**src/rtl/keyboard_scan_encoder.sv**
```systemverilog
// keyboard_scan_encoder
//   Turns four debounced key levels (up/down/left/right) into a PS/2 set-2
//   style byte stream. A press emits the make code. A release emits 0xF0 and
//   then the make code. When REPEAT_CYCLES > 0, held keys re-emit their make
//   code periodically (typematic repeat).
//
// Ports
//   clk        in   system clock
//   rst        in   asynchronous reset, active low
//   key_up     in   key level, 1 = held (index 0)
//   key_down   in   key level, 1 = held (index 1)
//   key_left   in   key level, 1 = held (index 2)
//   key_right  in   key level, 1 = held (index 3)
//   scan_code  out  emitted byte; holds its last value between strobes
//   scan_ready out  one-clock strobe per emitted byte
//   busy       out  high whenever the sequencer is not idle
module keyboard_scan_encoder #(
    parameter logic [7:0] CODE_UP       = 8'h1D,
    parameter logic [7:0] CODE_DOWN     = 8'h1B,
    parameter logic [7:0] CODE_LEFT     = 8'h1C,
    parameter logic [7:0] CODE_RIGHT    = 8'h23,
    parameter int         GAP_CYCLES    = 4,
    parameter int         REPEAT_CYCLES = 0
) (
    input  logic       clk,
    input  logic       rst,
    input  logic       key_up,
    input  logic       key_down,
    input  logic       key_left,
    input  logic       key_right,
    output logic [7:0] scan_code,
    output logic       scan_ready,
    output logic       busy
);

    typedef enum logic [1:0] {IDLE, GAP, PFX_GAP, BRK_CODE} state_t;

    localparam int            GW        = (GAP_CYCLES > 1) ? $clog2(GAP_CYCLES) : 1;
    localparam logic [GW-1:0] GAP_LAST  = GW'(GAP_CYCLES - 1);
    localparam logic [7:0]    BREAK_PFX = 8'hF0;

    function automatic logic [7:0] code_of(input logic [1:0] idx);
        case (idx)
            2'd0:    code_of = CODE_UP;
            2'd1:    code_of = CODE_DOWN;
            2'd2:    code_of = CODE_LEFT;
            default: code_of = CODE_RIGHT;
        endcase
    endfunction

    logic [3:0]    key_in;
    logic [3:0]    key_q;
    logic [3:0]    press, release_ev;
    logic [3:0]    press_pend_q, press_pend_d;
    logic [3:0]    rel_pend_q, rel_pend_d;
    logic [3:0]    serve_press, serve_rel;
    state_t        state_q, state_d;
    logic [GW-1:0] gap_cnt_q, gap_cnt_d;
    logic [1:0]    idx_q, idx_d;
    logic [7:0]    scan_code_q, scan_code_d;
    logic          scan_ready_q, scan_ready_d;
    logic          sel_valid, sel_press;
    logic [1:0]    sel_idx;
    logic          rpt_fire;

    assign key_in     = {key_right, key_left, key_down, key_up};
    assign press      = key_in & ~key_q;
    assign release_ev = ~key_in & key_q;

    // Typematic counter: runs only while keys are steadily held. Any edge or
    // an all-released keyboard restarts the period from zero.
    generate
        if (REPEAT_CYCLES > 0) begin : g_repeat
            localparam int            RW       = $clog2(REPEAT_CYCLES + 1);
            localparam logic [RW-1:0] RPT_LAST = RW'(REPEAT_CYCLES - 1);
            logic [RW-1:0] rpt_cnt_q;
            logic          any_edge;

            assign any_edge = |(press | release_ev);
            assign rpt_fire = !any_edge && (|key_q) && (rpt_cnt_q == RPT_LAST);

            always_ff @(posedge clk or negedge rst) begin
                if (!rst) begin
                    rpt_cnt_q <= '0;
                end else if (any_edge || !(|key_q) || rpt_cnt_q == RPT_LAST) begin
                    rpt_cnt_q <= '0;
                end else begin
                    rpt_cnt_q <= rpt_cnt_q + 1'b1;
                end
            end
        end else begin : g_no_repeat
            assign rpt_fire = 1'b0;
        end
    endgenerate

    // Lowest-index key with anything pending wins; its press goes before its
    // release so that a short tap is reproduced in full.
    always_comb begin
        sel_valid = 1'b0;
        sel_press = 1'b0;
        sel_idx   = 2'd0;
        for (int i = 3; i >= 0; i--) begin
            if (press_pend_q[i] || rel_pend_q[i]) begin
                sel_valid = 1'b1;
                sel_press = press_pend_q[i];
                sel_idx   = 2'(i);
            end
        end
    end

    // Pending flags: the served flag is cleared and new events are OR-ed in
    // on the same edge, so an event landing during service is not lost.
    always_comb begin
        serve_press = '0;
        serve_rel   = '0;
        if (state_q == IDLE && sel_valid) begin
            if (sel_press) serve_press = 4'b0001 << sel_idx;
            else           serve_rel   = 4'b0001 << sel_idx;
        end
        press_pend_d = (press_pend_q & ~serve_press) | press | (rpt_fire ? key_q : 4'b0000);
        rel_pend_d   = (rel_pend_q & ~serve_rel) | release_ev;
    end

    // State register
    always_ff @(posedge clk or negedge rst) begin
        if (!rst) begin
            state_q      <= IDLE;
            gap_cnt_q    <= '0;
            idx_q        <= 2'd0;
            key_q        <= 4'b0000;
            press_pend_q <= 4'b0000;
            rel_pend_q   <= 4'b0000;
            scan_code_q  <= 8'h00;
            scan_ready_q <= 1'b0;
        end else begin
            state_q      <= state_d;
            gap_cnt_q    <= gap_cnt_d;
            idx_q        <= idx_d;
            key_q        <= key_in;
            press_pend_q <= press_pend_d;
            rel_pend_q   <= rel_pend_d;
            scan_code_q  <= scan_code_d;
            scan_ready_q <= scan_ready_d;
        end
    end

    // Next-state logic. Both wait states last exactly GAP_CYCLES clocks, so
    // consecutive strobes are always GAP_CYCLES+1 clocks or more apart.
    always_comb begin
        state_d   = state_q;
        gap_cnt_d = gap_cnt_q;
        idx_d     = idx_q;
        case (state_q)
            IDLE: begin
                if (sel_valid) begin
                    state_d   = sel_press ? GAP : PFX_GAP;
                    idx_d     = sel_idx;
                    gap_cnt_d = '0;
                end
            end
            GAP: begin
                if (gap_cnt_q == GAP_LAST) state_d = IDLE;
                else                       gap_cnt_d = gap_cnt_q + 1'b1;
            end
            PFX_GAP: begin
                if (gap_cnt_q == GAP_LAST) state_d = BRK_CODE;
                else                       gap_cnt_d = gap_cnt_q + 1'b1;
            end
            default: begin
                state_d   = GAP;
                gap_cnt_d = '0;
            end
        endcase
    end

    // Output logic: values registered into scan_code_q / scan_ready_q.
    always_comb begin
        scan_code_d  = scan_code_q;
        scan_ready_d = 1'b0;
        if (state_q == IDLE && sel_valid) begin
            scan_code_d  = sel_press ? code_of(sel_idx) : BREAK_PFX;
            scan_ready_d = 1'b1;
        end else if (state_q == BRK_CODE) begin
            scan_code_d  = code_of(idx_q);
            scan_ready_d = 1'b1;
        end
    end

    assign scan_code  = scan_code_q;
    assign scan_ready = scan_ready_q;
    assign busy       = (state_q != IDLE);

endmodule

```
**config.mk**
```make
export PLATFORM = asap7
export DESIGN_NAME = keyboard_scan_encoder
export DESIGN_NICKNAME = d
export VERILOG_FILES = /design/src/rtl/keyboard_scan_encoder.sv
export SDC_FILE = /design/constraint.sdc
export NUM_CORES = 1
export LEC_CHECK = 0
export ABC_AREA = 1
export BUFFER_PORTS_ARGS = -buffer_cell BUFx2_ASAP7_75t_R
export CAP_MARGIN = 20
export CORE_MARGIN = 1.5
export CORE_UTILIZATION = 45
export CORNER = WC
export DETAILED_ROUTE_END_ITERATION = 8
export MAX_ROUTING_LAYER = M5
export PLACE_DENSITY = 0.74
export SYNTH_ARGS = -nofsm -noshare
export SYNTH_HDL_FRONTEND = slang
export SYNTH_SLANG_ARGS = --single-unit
```
**constraint.sdc**
```tcl
# times in ps, capacitances in fF
create_clock -name clk -period 630 [get_ports clk]
set_input_delay 126 -clock clk [delete_from_list [all_inputs] [get_ports clk]]
set_output_delay 126 -clock clk [all_outputs]
set_load 1 [all_outputs]
```
; ---- Word level (Yosys, flattened, before mapping)
; Index checks and enable logic that the tools add are counted.
[totals]
ff_bits = 27
input_bits = 6
out_inout_bits = 10
wordCells = 77
[classes]
addsub = 1
n_eq_ne = 12
shifts = 1
muxes = 31
n_bitwise = 10
n_reduce_logical = 14
[op_table]
columns = op, n
row1 = 6-bit case mux with 3 select lines, 2
row2 = 8-bit two-way mux, 3
row3 = 2-bit two-way mux, 10
row4 = 4-bit AND, 4
row5 = 4-bit two-way mux, 4
row6 = 4-bit NOT, 4
row7 = 2-bit == test (second input constant), 5
row8 = 1-bit two-way mux, 10
row9 = 2-bit != test (second input constant), 4
row10 = 4-bit bitwise OR, 2
row11 = 2-bit by 1-bit == test with 1-bit output (second input constant), 3
row12 = 2-bit logical NOT, 3
row13 = 2-bit case mux with 3 select lines, 1
row14 = 1-bit logical OR, 4
row15 = 2-bit case mux with 2 select lines, 1
row16 = 2-bit AND reduction, 2
row17 = 2-bit nonzero test, 2
row18 = 1-bit by 2-bit << shifter with 4-bit output (first input constant), 1
row19 = 3-bit AND reduction, 1
row20 = 2-bit by 1-bit adder with 2-bit output (second input constant), 1
row21 = 2-bit OR reduction, 1
row22 = 1-bit logical AND, 1

; ---- Longest topological paths before layout
; Gate-level depths: netlist of run 1.
[depth]
word_depth = 11
mapped_depth = 8
mapped_depth_nobuf = 8

; ---- Least setup slack after synthesis of run 1
; OpenSTA, ideal clock, no wires.
[synth_timing]
kind = register -> register
start = register press_pend_q[3]
end = register scan_code_q[3] (netlist: scan_code[3])
setup_ps = 37.3
arrival_ps = 364.7
required_ps = 592.7
path_slack_ps = 228.1
stages_incl_launch_ff = 8
path_buffers = 0
period_less_slack_ps = 401.9
cell_sequence = DFFASRHQNx1 > NAND2x2 > NOR2x2 > NAND2x2 > AOI21x1 > AOI21x1 > OAI21x1 > OAI21x1
[synth_between]
elab_chain_len = 9
elab_cells_between_ends = 21
cone_classes = eq/ne (2) / mux (15) / reduce/logical (4)
[synth_lines]
columns = element, line
row1 = "start, declared", 54  ; logic [3:0] press_pend_q, press_pend_d;
row2 = "start signal, assigned", 140  ; press_pend_q <= press_pend_d;
row3 = 1-bit logical OR, 103  ; if (press_pend_q[i] || rel_pend_q[i]) begin
row4 = 2-bit two-way mux (4 in a row), 103
row5 = "2-bit == test, or another cell as far along", 43  ; case (idx)
row6 = 6-bit case mux with 3 select lines, 43
row7 = 8-bit two-way mux, 181  ; scan_code_d = sel_press ? code_of(sel_idx) : BREAK_PFX;
row8 = 8-bit two-way mux, 180  ; if (state_q == IDLE && sel_valid) begin
row9 = "end signal, assigned", 142  ; scan_code_q <= scan_code_d;
row10 = "end, declared", 60  ; logic [7:0] scan_code_q, scan_code_d;
; Several ways; a longest one is shown, not always the timed one.
; A chain may end at the register's enable or synchronous reset.

; ---- Final worst setup path of run 1
[layout_timing]
start = register state_q[1]
end = output busy
[layout_between]
elab_chain_len = 1
[layout_lines]
columns = element, line
row1 = "start, declared", 57  ; state_t state_q, state_d;
row2 = "start signal, assigned", 136  ; state_q <= state_d;
row3 = 2-bit nonzero test, 191  ; assign busy = (state_q != IDLE);
row4 = "end, declared", 33  ; output logic busy
; Every way passes these cells.

==> out/qor.csv, run 1 <==
stage;metric;value;unit
outcome;status;complete, no violations;
power_and_ir_drop;pwr-share-seq;0.390;
yosys;synth_top_area_frac;0.5004;
layout;diodes;0;
power_and_ir_drop;power_leakage;186.8;nW
power_and_ir_drop;cell_internal_pwr;0.09526;mW
layout;fin_cells;224;
power_and_ir_drop;combPwrFrac;0.495;
drt;m4_length;13;um
job;maxCapViolations;0;
clock_network;clk_pin_slew;67;ps
yosys;synthArstFlopShare;1.000;
yosys;synth_area;19.70;sq um
worst_hold_path;hold_class;in2reg;
clock_network;cts_hold_buf;0;
setup_path;setup.worst_path.end_class;output port;
timing;report.final.setup_viol;0;
timing;finalSetupTns;0;ps
grt;grt_first_pass_wirelength;513;um
setup_path;crit_path_top_delay_cell;DFFASRHQNx1;
drt;drcViolationCount;0;
timing;fin_skew;8.571;ps
yosys;syn_inst;133;
layout;nets;183;
setup_path;critical_path.max_stage_delay;128;ps
grt;grt_usage;0.05700;
floorplan;start_util;0.4614;
placed_design;dp_slack;205.0;ps
grt;grt_pass1_vias;1170;
placed_design;globalplace.congestion;0.5153;
yosys;yosysSeqAreaShare;0.5004;
floorplan;core;42.69;sq um
power_and_ir_drop;clock_power_share;0.115;
yosys;syn_avg_cell_area;0.1481;sq um
yosys;synth_top_area_cell;DFFASRHQNx1;
yosys;synth.area.top_cells;DFFASRHQNx1, OAI21x1, NAND2x1;
placed_design;place_hpwl;250.2;um
drt;drt-m2-wl;127;um
timing;clock.fmax;2.134;GHz
power_and_ir_drop;ir_drop;1.321;mV
timing;slew_violations;0;
timing;rsz0062_at_grt;false;
clock_network;cts_setup_buffers;0;
floorplan;fp.dieH;9.616;um
power_and_ir_drop;p_total;0.1665;mW
clock_network;cts_resized;0;
clock_network;clock_latency;75;ps
floorplan;design.die.area;92.47;sq um
layout;drive_above_1_share;0.2159;
setup_path;path_class;reg2out;
timing;relSlewSlack;0.4443;
timing;final_hold_viol_count;0;
clock_network;clk_path_buf_depth;2;
yosys;synth.most_common_cell;DFFASRHQNx1;
grt;grt_overflow_total;0;
drt;avgViaCountPerCell;5.397;
yosys;synth.distinct_cells;22;
placed_design;port_buffers;15;
grt;grt_start_max_net_pins;27;
timing;post-route-period-util;0.7439;
drt;vias;1209;
yosys;yosysWarningCount;1;
clock_network;tritoncts;built;
placed_design;dp_cells;220;
yosys;synth_ff_type;DFFASRHQNx1;
drt;wl_per_cell;1.353;um
drt;drt-total-wl;303;um
clock_network;h-tree-depth;1;
drt;top_layer;M5;
power_and_ir_drop;cellPowerDensity;7055;nW/um^2
timing;worst_slew_pin_slew;177.8;ps
clock_network;cts.sinks;26;
timing;whs;43.45;ps
yosys;ys_ff_latch;26;
clock_network;ctsRootBufferMaster;BUFx2;
drt;dr.pass1.iters;2;
setup_path;cp_max_fo;7;
setup_path;cp.arrival;343;ps
floorplan;die_x;9.616;um
floorplan;placementRows;24;
drt;wl_m3;155;um
timing;post-route-min-period;468.6;ps
layout;area_growth;19.83;%
floorplan;io_pins;16;
yosys;synth.top_cells.by_count;DFFASRHQNx1, INVx1, NAND2x1, OAI21x1, NOR2x1;
drt;drtIter0Drc;24;
clock_network;cts_buffers;3;
setup_path;start_kind;flip-flop;
drt;ant_nets;0;
timing;fin_ws;161.4;ps
setup_path;required;504;ps
power_and_ir_drop;switching_share;0.4269;
power_and_ir_drop;p_sw;0.07109;mW
setup_path;cp_cell_sequence;AND2x2, INVx1, BUFx2;
==> through the flow <==
step / area [sq um] / util
floorplan: 20.79 / -
global placement: 23.21 / 0.5437
detailed placement: 23.21 / 0.5437
CTS: 23.61 / 0.5529
global route: 23.61 / 0.5529
finish: 23.61 / 0.5529
==> cells by family (layout without fill, tap and decap cells) <==
kind of cell           count (synthesis)  count (layout)  share of synthesized area
AOI/OAI and AO/OA                     36              36                     0.2147
buffers and inverters                 29              47                    0.06884
DFF                                   26              26                     0.5004
other                                  1              26                   0.002221
and+or+nand+nor                       41              41                     0.2139
==> registers in the layout (all words and copies together), names as in the netlist <==
register,cells
state_q,2
key_q,4
idx_q,2
gap_cnt_q,2
rel_pend_q,4
scan_ready,1
press_pend_q,4
scan_code,7
==> critical path, delay by kind of cell (launching register included) <==
kind,cells,cell delay [ps]
AND/OR/NAND/NOR,1,67
flip-flops,1,128
buffers and inverters,2,72
==> layout make-up <==
type	count	area, sq um
Tie cell	26	1.137
Clock buffer	4	0.3937
Multi-Input combinational cell	77	8.442
Fill cell	240	19.09
Timing Repair Buffer	15	1.094
Tap cell	48	1.400
Sequential cell	26	9.856
Inverter	28	1.283
==> layer usage <==
| metal | vias to the layer above | track usage |
|---|---|---|
| M4 | 8 | 0.01043 |
| M7 | - | - |
| M6 | 0 | - |
| M2 | 688 | 0.09812 |
| M3 | 38 | 0.08942 |
| M1 | 475 | - |
| M5 | 0 | 0.01412 |
==> layout by cell type, fill, tap and decap left out, types with 3 or more instances in the layout <==
cell         netlist  routed
DFFASRHQNx1       26      26
TIEHIx1            1      26
INVx1             25      25
BUFx2              1      18
NAND2x1           15      15
OAI21x1           12      12
NOR2x1            11      11
AOI21x1            9       9
NAND2x2            5       5
AND2x2             4       4
AO21x1             4       4
AO22x1             3       3
OA21x2             3       3
==> worst paths after layout <==
path	startpoint	endpoint	slack, ps	cells after the start
min in group asynchronous	rst	scan_ready$_DFF_PN0_	66	1
worst min register to register	key_q[1]$_DFF_PN0_	rel_pend_q[1]$_DFF_PN0_	79	1
max in group asynchronous	rst	gap_cnt_q[0]$_DFFE_PN0P_	514	1
worst max-delay path	state_q[1]$_DFFE_PN0P_	busy	161	3
worst min-delay path	key_left	key_q[2]$_DFF_PN0_	43	1
worst max register to register	press_pend_q[3]$_DFF_PN0_	scan_code[3]$_DFFE_PN0P_	203	7
==> power by group through the flow <==
stage,sequential (mW),clock (mW),combinational [mW]
3_5_place_dp,0.0662,0,0.0831
2_1_floorplan,0.0649,0,0.0683
6_report,0.0649,0.0192,0.0824
5_1_grt,0.0660,0.0206,0.0877
4_1_cts,0.0650,0.0193,0.0835
3_3_place_gp,0.0658,0,0.0822
Note: power is estimated with default switching activity, not from simulation.
==> inputs of run 2 (changes only) <==
- ABC_AREA: 1 -> 0
- PLACE_DENSITY: 0.74 -> 0.75
- clock period: 630 -> 460 ps (I/O delays scaled with it)
==> run 2 against run 1 <==
  * Sequential cell count unchanged
  * Routed wire length fell by 6.9%
  * Die area is 5.3% lower
  * Largest power group unchanged
  * Clock skew decreased by 1.1 ps
  * Core utilization grew 0.60 points
  * Via count is 4.5% lower
  * Register-to-register slack got worse by 150 ps
  * Largest cell class unchanged
  * Synthesized area fell by 7.7%
  * Clock power about the same
==> out/qor.csv, run 2 <==
stage;metric;value;unit
outcome;status;complete, no violations;
setup_path;cp.arrival;324;ps
yosys;synth.area.top_cells;DFFASRHQNx1, AO21x1, INVx1;
layout;area_growth;20.61;%
drt;dr.pass1.iters;2;
layout;diodes;0;
clock_network;clk_path_buf_depth;2;
timing;report.final.setup_viol;0;
layout;fin_cells;204;
yosys;synth_area;18.18;sq um
placed_design;place_hpwl;229.7;um
worst_hold_path;hold_class;in2reg;
layout;nets;166;
layout;final_cell_mix;DFFASRHQNx1, TIEHIx1, BUFx2;
job;maxCapViolations;0;
drt;drtIter0Drc;20;
clock_network;ctsRootBufferMaster;BUFx2;
timing;slew_violations;0;
drt;avgViaCountPerCell;5.657;
placed_design;dp_cells;201;
floorplan;placementRows;23;
timing;relSlewSlack;0.4745;
timing;post-route-period-util;0.9039;
setup_path;start_kind;flip-flop;
clock_network;cts_buffers;3;
power_and_ir_drop;clock_power_share;0.097;
yosys;synth_top_area_frac;0.5421;
yosys;synthArstFlopShare;1.000;
floorplan;die_x;9.356;um
power_and_ir_drop;switching_share;0.3757;
layout;drive_above_1_share;0.2658;
timing;finalSetupTns;0;ps
floorplan;fp.dieH;9.356;um
power_and_ir_drop;power_leakage;183.1;nW
yosys;ys_ff_latch;26;
power_and_ir_drop;pwr-share-seq;0.433;
layout;final_cell_area;21.93;sq um
grt;grt_first_pass_wirelength;500;um
yosys;syn_inst;114;
power_and_ir_drop;cellPowerDensity;9001;nW/um^2
drt;vias;1154;
timing;final_hold_viol_count;0;
clock_network;tritoncts;built;
power_and_ir_drop;p_sw;0.07415;mW
yosys;synth_ff_type;DFFASRHQNx1;
floorplan;core;39.23;sq um
yosys;syn_avg_cell_area;0.1595;sq um
floorplan;io_pins;16;
floorplan;start_util;0.4634;
power_and_ir_drop;combPwrFrac;0.470;
setup_path;setup.worst_path.end_class;output port;
yosys;synth.top_cells.by_count;DFFASRHQNx1, INVx1, AO21x1;
placed_design;globalplace.congestion;0.5229;
timing;fin_skew;7.428;ps
setup_path;required;368;ps
layout;largest_reg_flops;7;
timing;rsz0062_at_grt;false;
drt;drt-total-wl;282;um
clock_network;cts_hold_buf;0;
floorplan;design.die.area;87.53;sq um
clock_network;clock_latency;72;ps
timing;clock.fmax;2.405;GHz
placed_design;port_buffers;15;
grt;grt_pass1_vias;1119;
layout;utilization;0.5589;
yosys;synth_top_area_cell;DFFASRHQNx1;
setup_path;cp_max_fo;8;
placed_design;post_dp_cell_area;21.71;sq um
clock_network;h-tree-depth;1;
grt;grt_usage;0.05638;
yosys;yosysWarningCount;1;
yosys;synth.most_common_cell;DFFASRHQNx1;
grt;grt_overflow_total;0;
power_and_ir_drop;cell_internal_pwr;0.1231;mW
drt;wl_per_cell;1.382;um
clock_network;cts.sinks;26;
timing;post-route-min-period;415.8;ps
clock_network;clk_pin_slew;60;ps
yosys;yosysSeqAreaShare;0.5421;
grt;grt_start_max_net_pins;27;
clock_network;cts_resized;0;
clock_network;cts_setup_buffers;0;
yosys;synth.distinct_cells;30;
setup_path;path_class;reg2out;
drt;ant_nets;0;
power_and_ir_drop;ir_drop;2.303;mV
drt;drcViolationCount;0;
timing;worst_slew_pin_slew;168.2;ps
-- run 2: layout make-up --
class / instances / area (sq um)
clock buffer: 3 / 0.2187
timing repair buffer: 18 / 1.312
sequential: 26 / 9.856
multi-input combinational: 65 / 7.159
tap: 46 / 1.341
fill: 199 / 17.31
inverter: 20 / 0.9040
tie: 26 / 1.137
-- run 2: cells by family (layout without fill, tap and decap cells) --
| kind of cell | after synthesis | after routing | synth area share |
|---|---|---|---|
| compound gates | 39 | 39 | 0.2438 |
| buf+inv | 22 | 41 | 0.06175 |
| flops | 26 | 26 | 0.5421 |
| other cells | 1 | 26 | 0.002406 |
| simple gates | 26 | 26 | 0.1500 |
-- run 2: path summary, 6_finish.rpt --
path | start | endpoint | slack (ps) | depth (start not counted)
max | state_q[0]$_DFFE_PN0P_ | busy | 44 | 3
min | key_right | key_q[3]$_DFF_PN0_ | 14 | 1
max reg2reg | rel_pend_q[1]$_DFF_PN0_ | scan_code[2]$_DFFE_PN0P_ | 51 | 5
min reg2reg | key_q[1]$_DFF_PN0_ | rel_pend_q[1]$_DFF_PN0_ | 74 | 1
max in group asynchronous | rst | state_q[1]$_DFFE_PN0P_ | 379 | 1
min in group asynchronous | rst | gap_cnt_q[0]$_DFFE_PN0P_ | 35 | 1
-- run 2: worst max-delay path, stage by stage (launching register included) --
cell and delay [ps]:
DFFASRHQNx1 134, AND2x4 56, INVx2 27, BUFx2 35
-- run 2: power groups by stage --
stage          Clock (mW)  Combinational [mW]  Sequential, mW
2_1_floorplan           0              0.0711          0.0879
3_3_place_gp            0              0.0928          0.0872
3_5_place_dp            0              0.0937          0.0874
4_1_cts            0.0196              0.0940          0.0857
5_1_grt            0.0210              0.0993          0.0871
6_report           0.0191              0.0927          0.0855
-- run 2: stage by stage --
stage / power, mW / hold WS, ps / worst slack [ps]
6_report: 0.1974 / 14.13 / 44.21
4_1_cts: 0.1992 / 12.96 / 40.70
2_1_floorplan: 0.1589 / 63.75 / 76.69
3_5_place_dp: 0.1810 / 79.54 / 59.73
3_3_place_gp: 0.1799 / 78.25 / 68.10
5_1_grt: 0.2074 / 7.836 / 28.17
-- run 2: layer usage --
metal  GRT usage  share of wire  wire length (um)  vias up
M5       0.01449          0.018                 5        0
M3       0.08378           0.48               134       52
M2        0.1023           0.43               120      645
M6             -              0                 0        0
M4      0.009781          0.074                21        7
M1             -              -                 -      450
M7             -              0                 0        -
==> inputs of run 3 (changes only) <==
- clock period: 460 -> 430 ps (I/O delays scaled with it)
==> run 3 against run 2 <==
  * First-iteration DRC count is 70% lower
  * Global-route usage increased by 0.34 points
  * Count of clock-buffer cells in the layout did not move
  * Worst hold slack better by 11 ps
  * Clock power up 23%
  * Core utilization rose by 1.3 points
  * Via count up 2.5%
  * Total power is 9.6% higher
  * Setup slack worse by 29 ps
  * Sequential cell count unchanged
  * Die area stayed put
  * Critical path depth did not move
  * Largest cell class unchanged
==> out/qor.csv, run 3 (synthesis gave the netlist of run 2 again) <==
stage;metric;value;unit
layout;final_cell_mix;BUFx2, DFFASRHQNx1, TIEHIx1;
timing;clock.fmax;2.412;GHz
power_and_ir_drop;switching_share;0.3828;
drt;wl_per_cell;1.436;um
grt;grt_overflow_total;0;
clock_network;tritoncts;built;
setup_path;required;344;ps
placed_design;dp_cells;203;
timing;slew_violations;0;
drt;dr.pass1.iters;3;
clock_network;cts_buffers;3;
setup_path;r2r-end;scan_code[2]$_DFFE_PN0P_;
drt;m4_length;29;um
clock_network;ctsRootBufferMaster;BUFx2;
floorplan;core;39.23;sq um
power_and_ir_drop;ir_drop;2.472;mV
timing;fin_skew;9.248;ps
power_and_ir_drop;p_sw;0.08282;mW
worst_hold_path;hold_class;in2async;
drt;wl_m3;149;um
placed_design;place_hpwl;245.5;um
drt;vias;1183;
grt;grt_pass1_vias;1122;
power_and_ir_drop;clock_power_share;0.108;
layout;largest_reg_flops;7;
power_and_ir_drop;power_leakage;192.2;nW
power_and_ir_drop;pwr-share-seq;0.423;
clock_network;cts.sinks;26;
placed_design;globalplace.congestion;0.5333;
grt;grt_first_pass_wirelength;528;um
layout;diodes;0;
clock_network;clk_pin_slew;70;ps
layout;drive_above_1_share;0.2970;
timing;finalSetupTns;0;ps
timing;post-route-min-period;414.5;ps
floorplan;io_pins;16;
drt;drt-total-wl;303;um
clock_network;clk_path_buf_depth;2;
timing;final_hold_viol_count;0;
grt;grt_start_max_net_pins;27;
floorplan;placementRows;23;
setup_path;start_kind;flip-flop;
power_and_ir_drop;cell_internal_pwr;0.1333;mW
setup_path;cp.arrival;329;ps
drt;avgViaCountPerCell;5.607;
floorplan;design.die.area;87.53;sq um
timing;fin_ws;15.48;ps
layout;register_area;9.856;sq um
power_and_ir_drop;combPwrFrac;0.469;
setup_path;setup.worst_path.end_class;output port;
floorplan;die_x;9.356;um
layout;area_growth;23.42;%
outcome;status;complete, no violations;
floorplan;start_util;0.4634;
floorplan;fp.dieH;9.356;um
drt;ant_nets;0;
drt;drt-m2-wl;116;um
clock_network;clock_latency;77;ps
drt;drtIter0Drc;6;
timing;post-route-period-util;0.9640;
timing;worst_slew_pin_slew;170.4;ps
layout;final_common_cell;BUFx2;
job;maxCapViolations;0;
layout;fillers;203;
drt;drcViolationCount;0;
layout;fin_cells;211;
placed_design;dp_slack;30.74;ps
setup_path;reg2reg_from;press_pend_q[1]$_DFF_PN0_;
clock_network;cts_resized;0;
placed_design;port_buffers;15;
layout;utilization;0.5719;
layout;nets;172;
setup_path;path_class;reg2out;
power_and_ir_drop;cellPowerDensity;9642;nW/um^2
grt;grt_usage;0.05976;
setup_path;cp_max_fo;8;
timing;report.final.setup_viol;0;
setup_path;r2r_setup_slack;26;ps
layout;multiInputGateArea;7.159;sq um
setup_path;ff2ff_path_depth;5;
timing;relSlewSlack;0.4675;
clock_network;h-tree-depth;1;
timing;rsz0062_at_grt;false;
run 3: cell types whose count changed in the layout (fill, tap and decap cells not counted):
cell and delta:
BUFx2 +6, INVx3 +1
run 3: what timing repair did:
item | in CTS | in global routing
hold buffers | 1 | 3
hold endpoints to repair | 1 | 3
setup buffers | 0 | 0
run 3: worst max path at each step:
| stage | from | end |
|---|---|---|
| after floorplan | rel_pend_q[0]$_DFF_PN0_ | scan_code[2]$_DFFE_PN0P_ |
| after global placement | press_pend_q[1]$_DFF_PN0_ | scan_code[2]$_DFFE_PN0P_ |
| after detailed placement | press_pend_q[1]$_DFF_PN0_ | scan_code[2]$_DFFE_PN0P_ |
| after CTS | state_q[0]$_DFFE_PN0P_ | busy |
| after global routing | state_q[0]$_DFFE_PN0P_ | busy |
| final | state_q[0]$_DFFE_PN0P_ | busy |
run 3: area by class of cell:
type                       count  share of cell area
timing repair buffer          24             0.07797
clock buffer                   3            0.009747
tap                           46             0.05978
inverter                      20             0.04029
multi-input combinational     65              0.3190
tie                           26             0.05068
sequential                    26              0.4392
clock inverter                 1            0.003249
run 3: stage by stage:
stage	power [mW]	hold WS, ps	instance area, sq um
floorplan	0.1700	57.75	19.27
global placement	0.1936	77.73	21.86
detailed placement	0.1953	81.17	21.86
CTS	0.2179	0.4788	22.22
global route	0.2262	21.51	22.44
finish	0.2163	25.06	22.44
run 3: metal layers:
| metal | part of all wire | track usage |
|---|---|---|
| M2 | 0.38 | 0.1013 |
| M3 | 0.49 | 0.08734 |
| M4 | 0.096 | 0.01723 |
| M5 | 0.026 | 0.01836 |
| M6 | 0 | - |
| M7 | 0 | - |
run 3: critical path, cell delays in order, from the launching register on:
cell         delay [ps]
DFFASRHQNx1         136
AND2x4               56
INVx2                25
BUFx2                35
run 3: power by group through the flow:
stage	sequential, mW	combinational, mW	clock (mW)
after floorplan	0.0940	0.0760	0
after global placement	0.0931	0.100	0
after detailed placement	0.0935	0.102	0
after CTS	0.0918	0.102	0.0238
after global routing	0.0928	0.108	0.0255
final	0.0915	0.101	0.0234
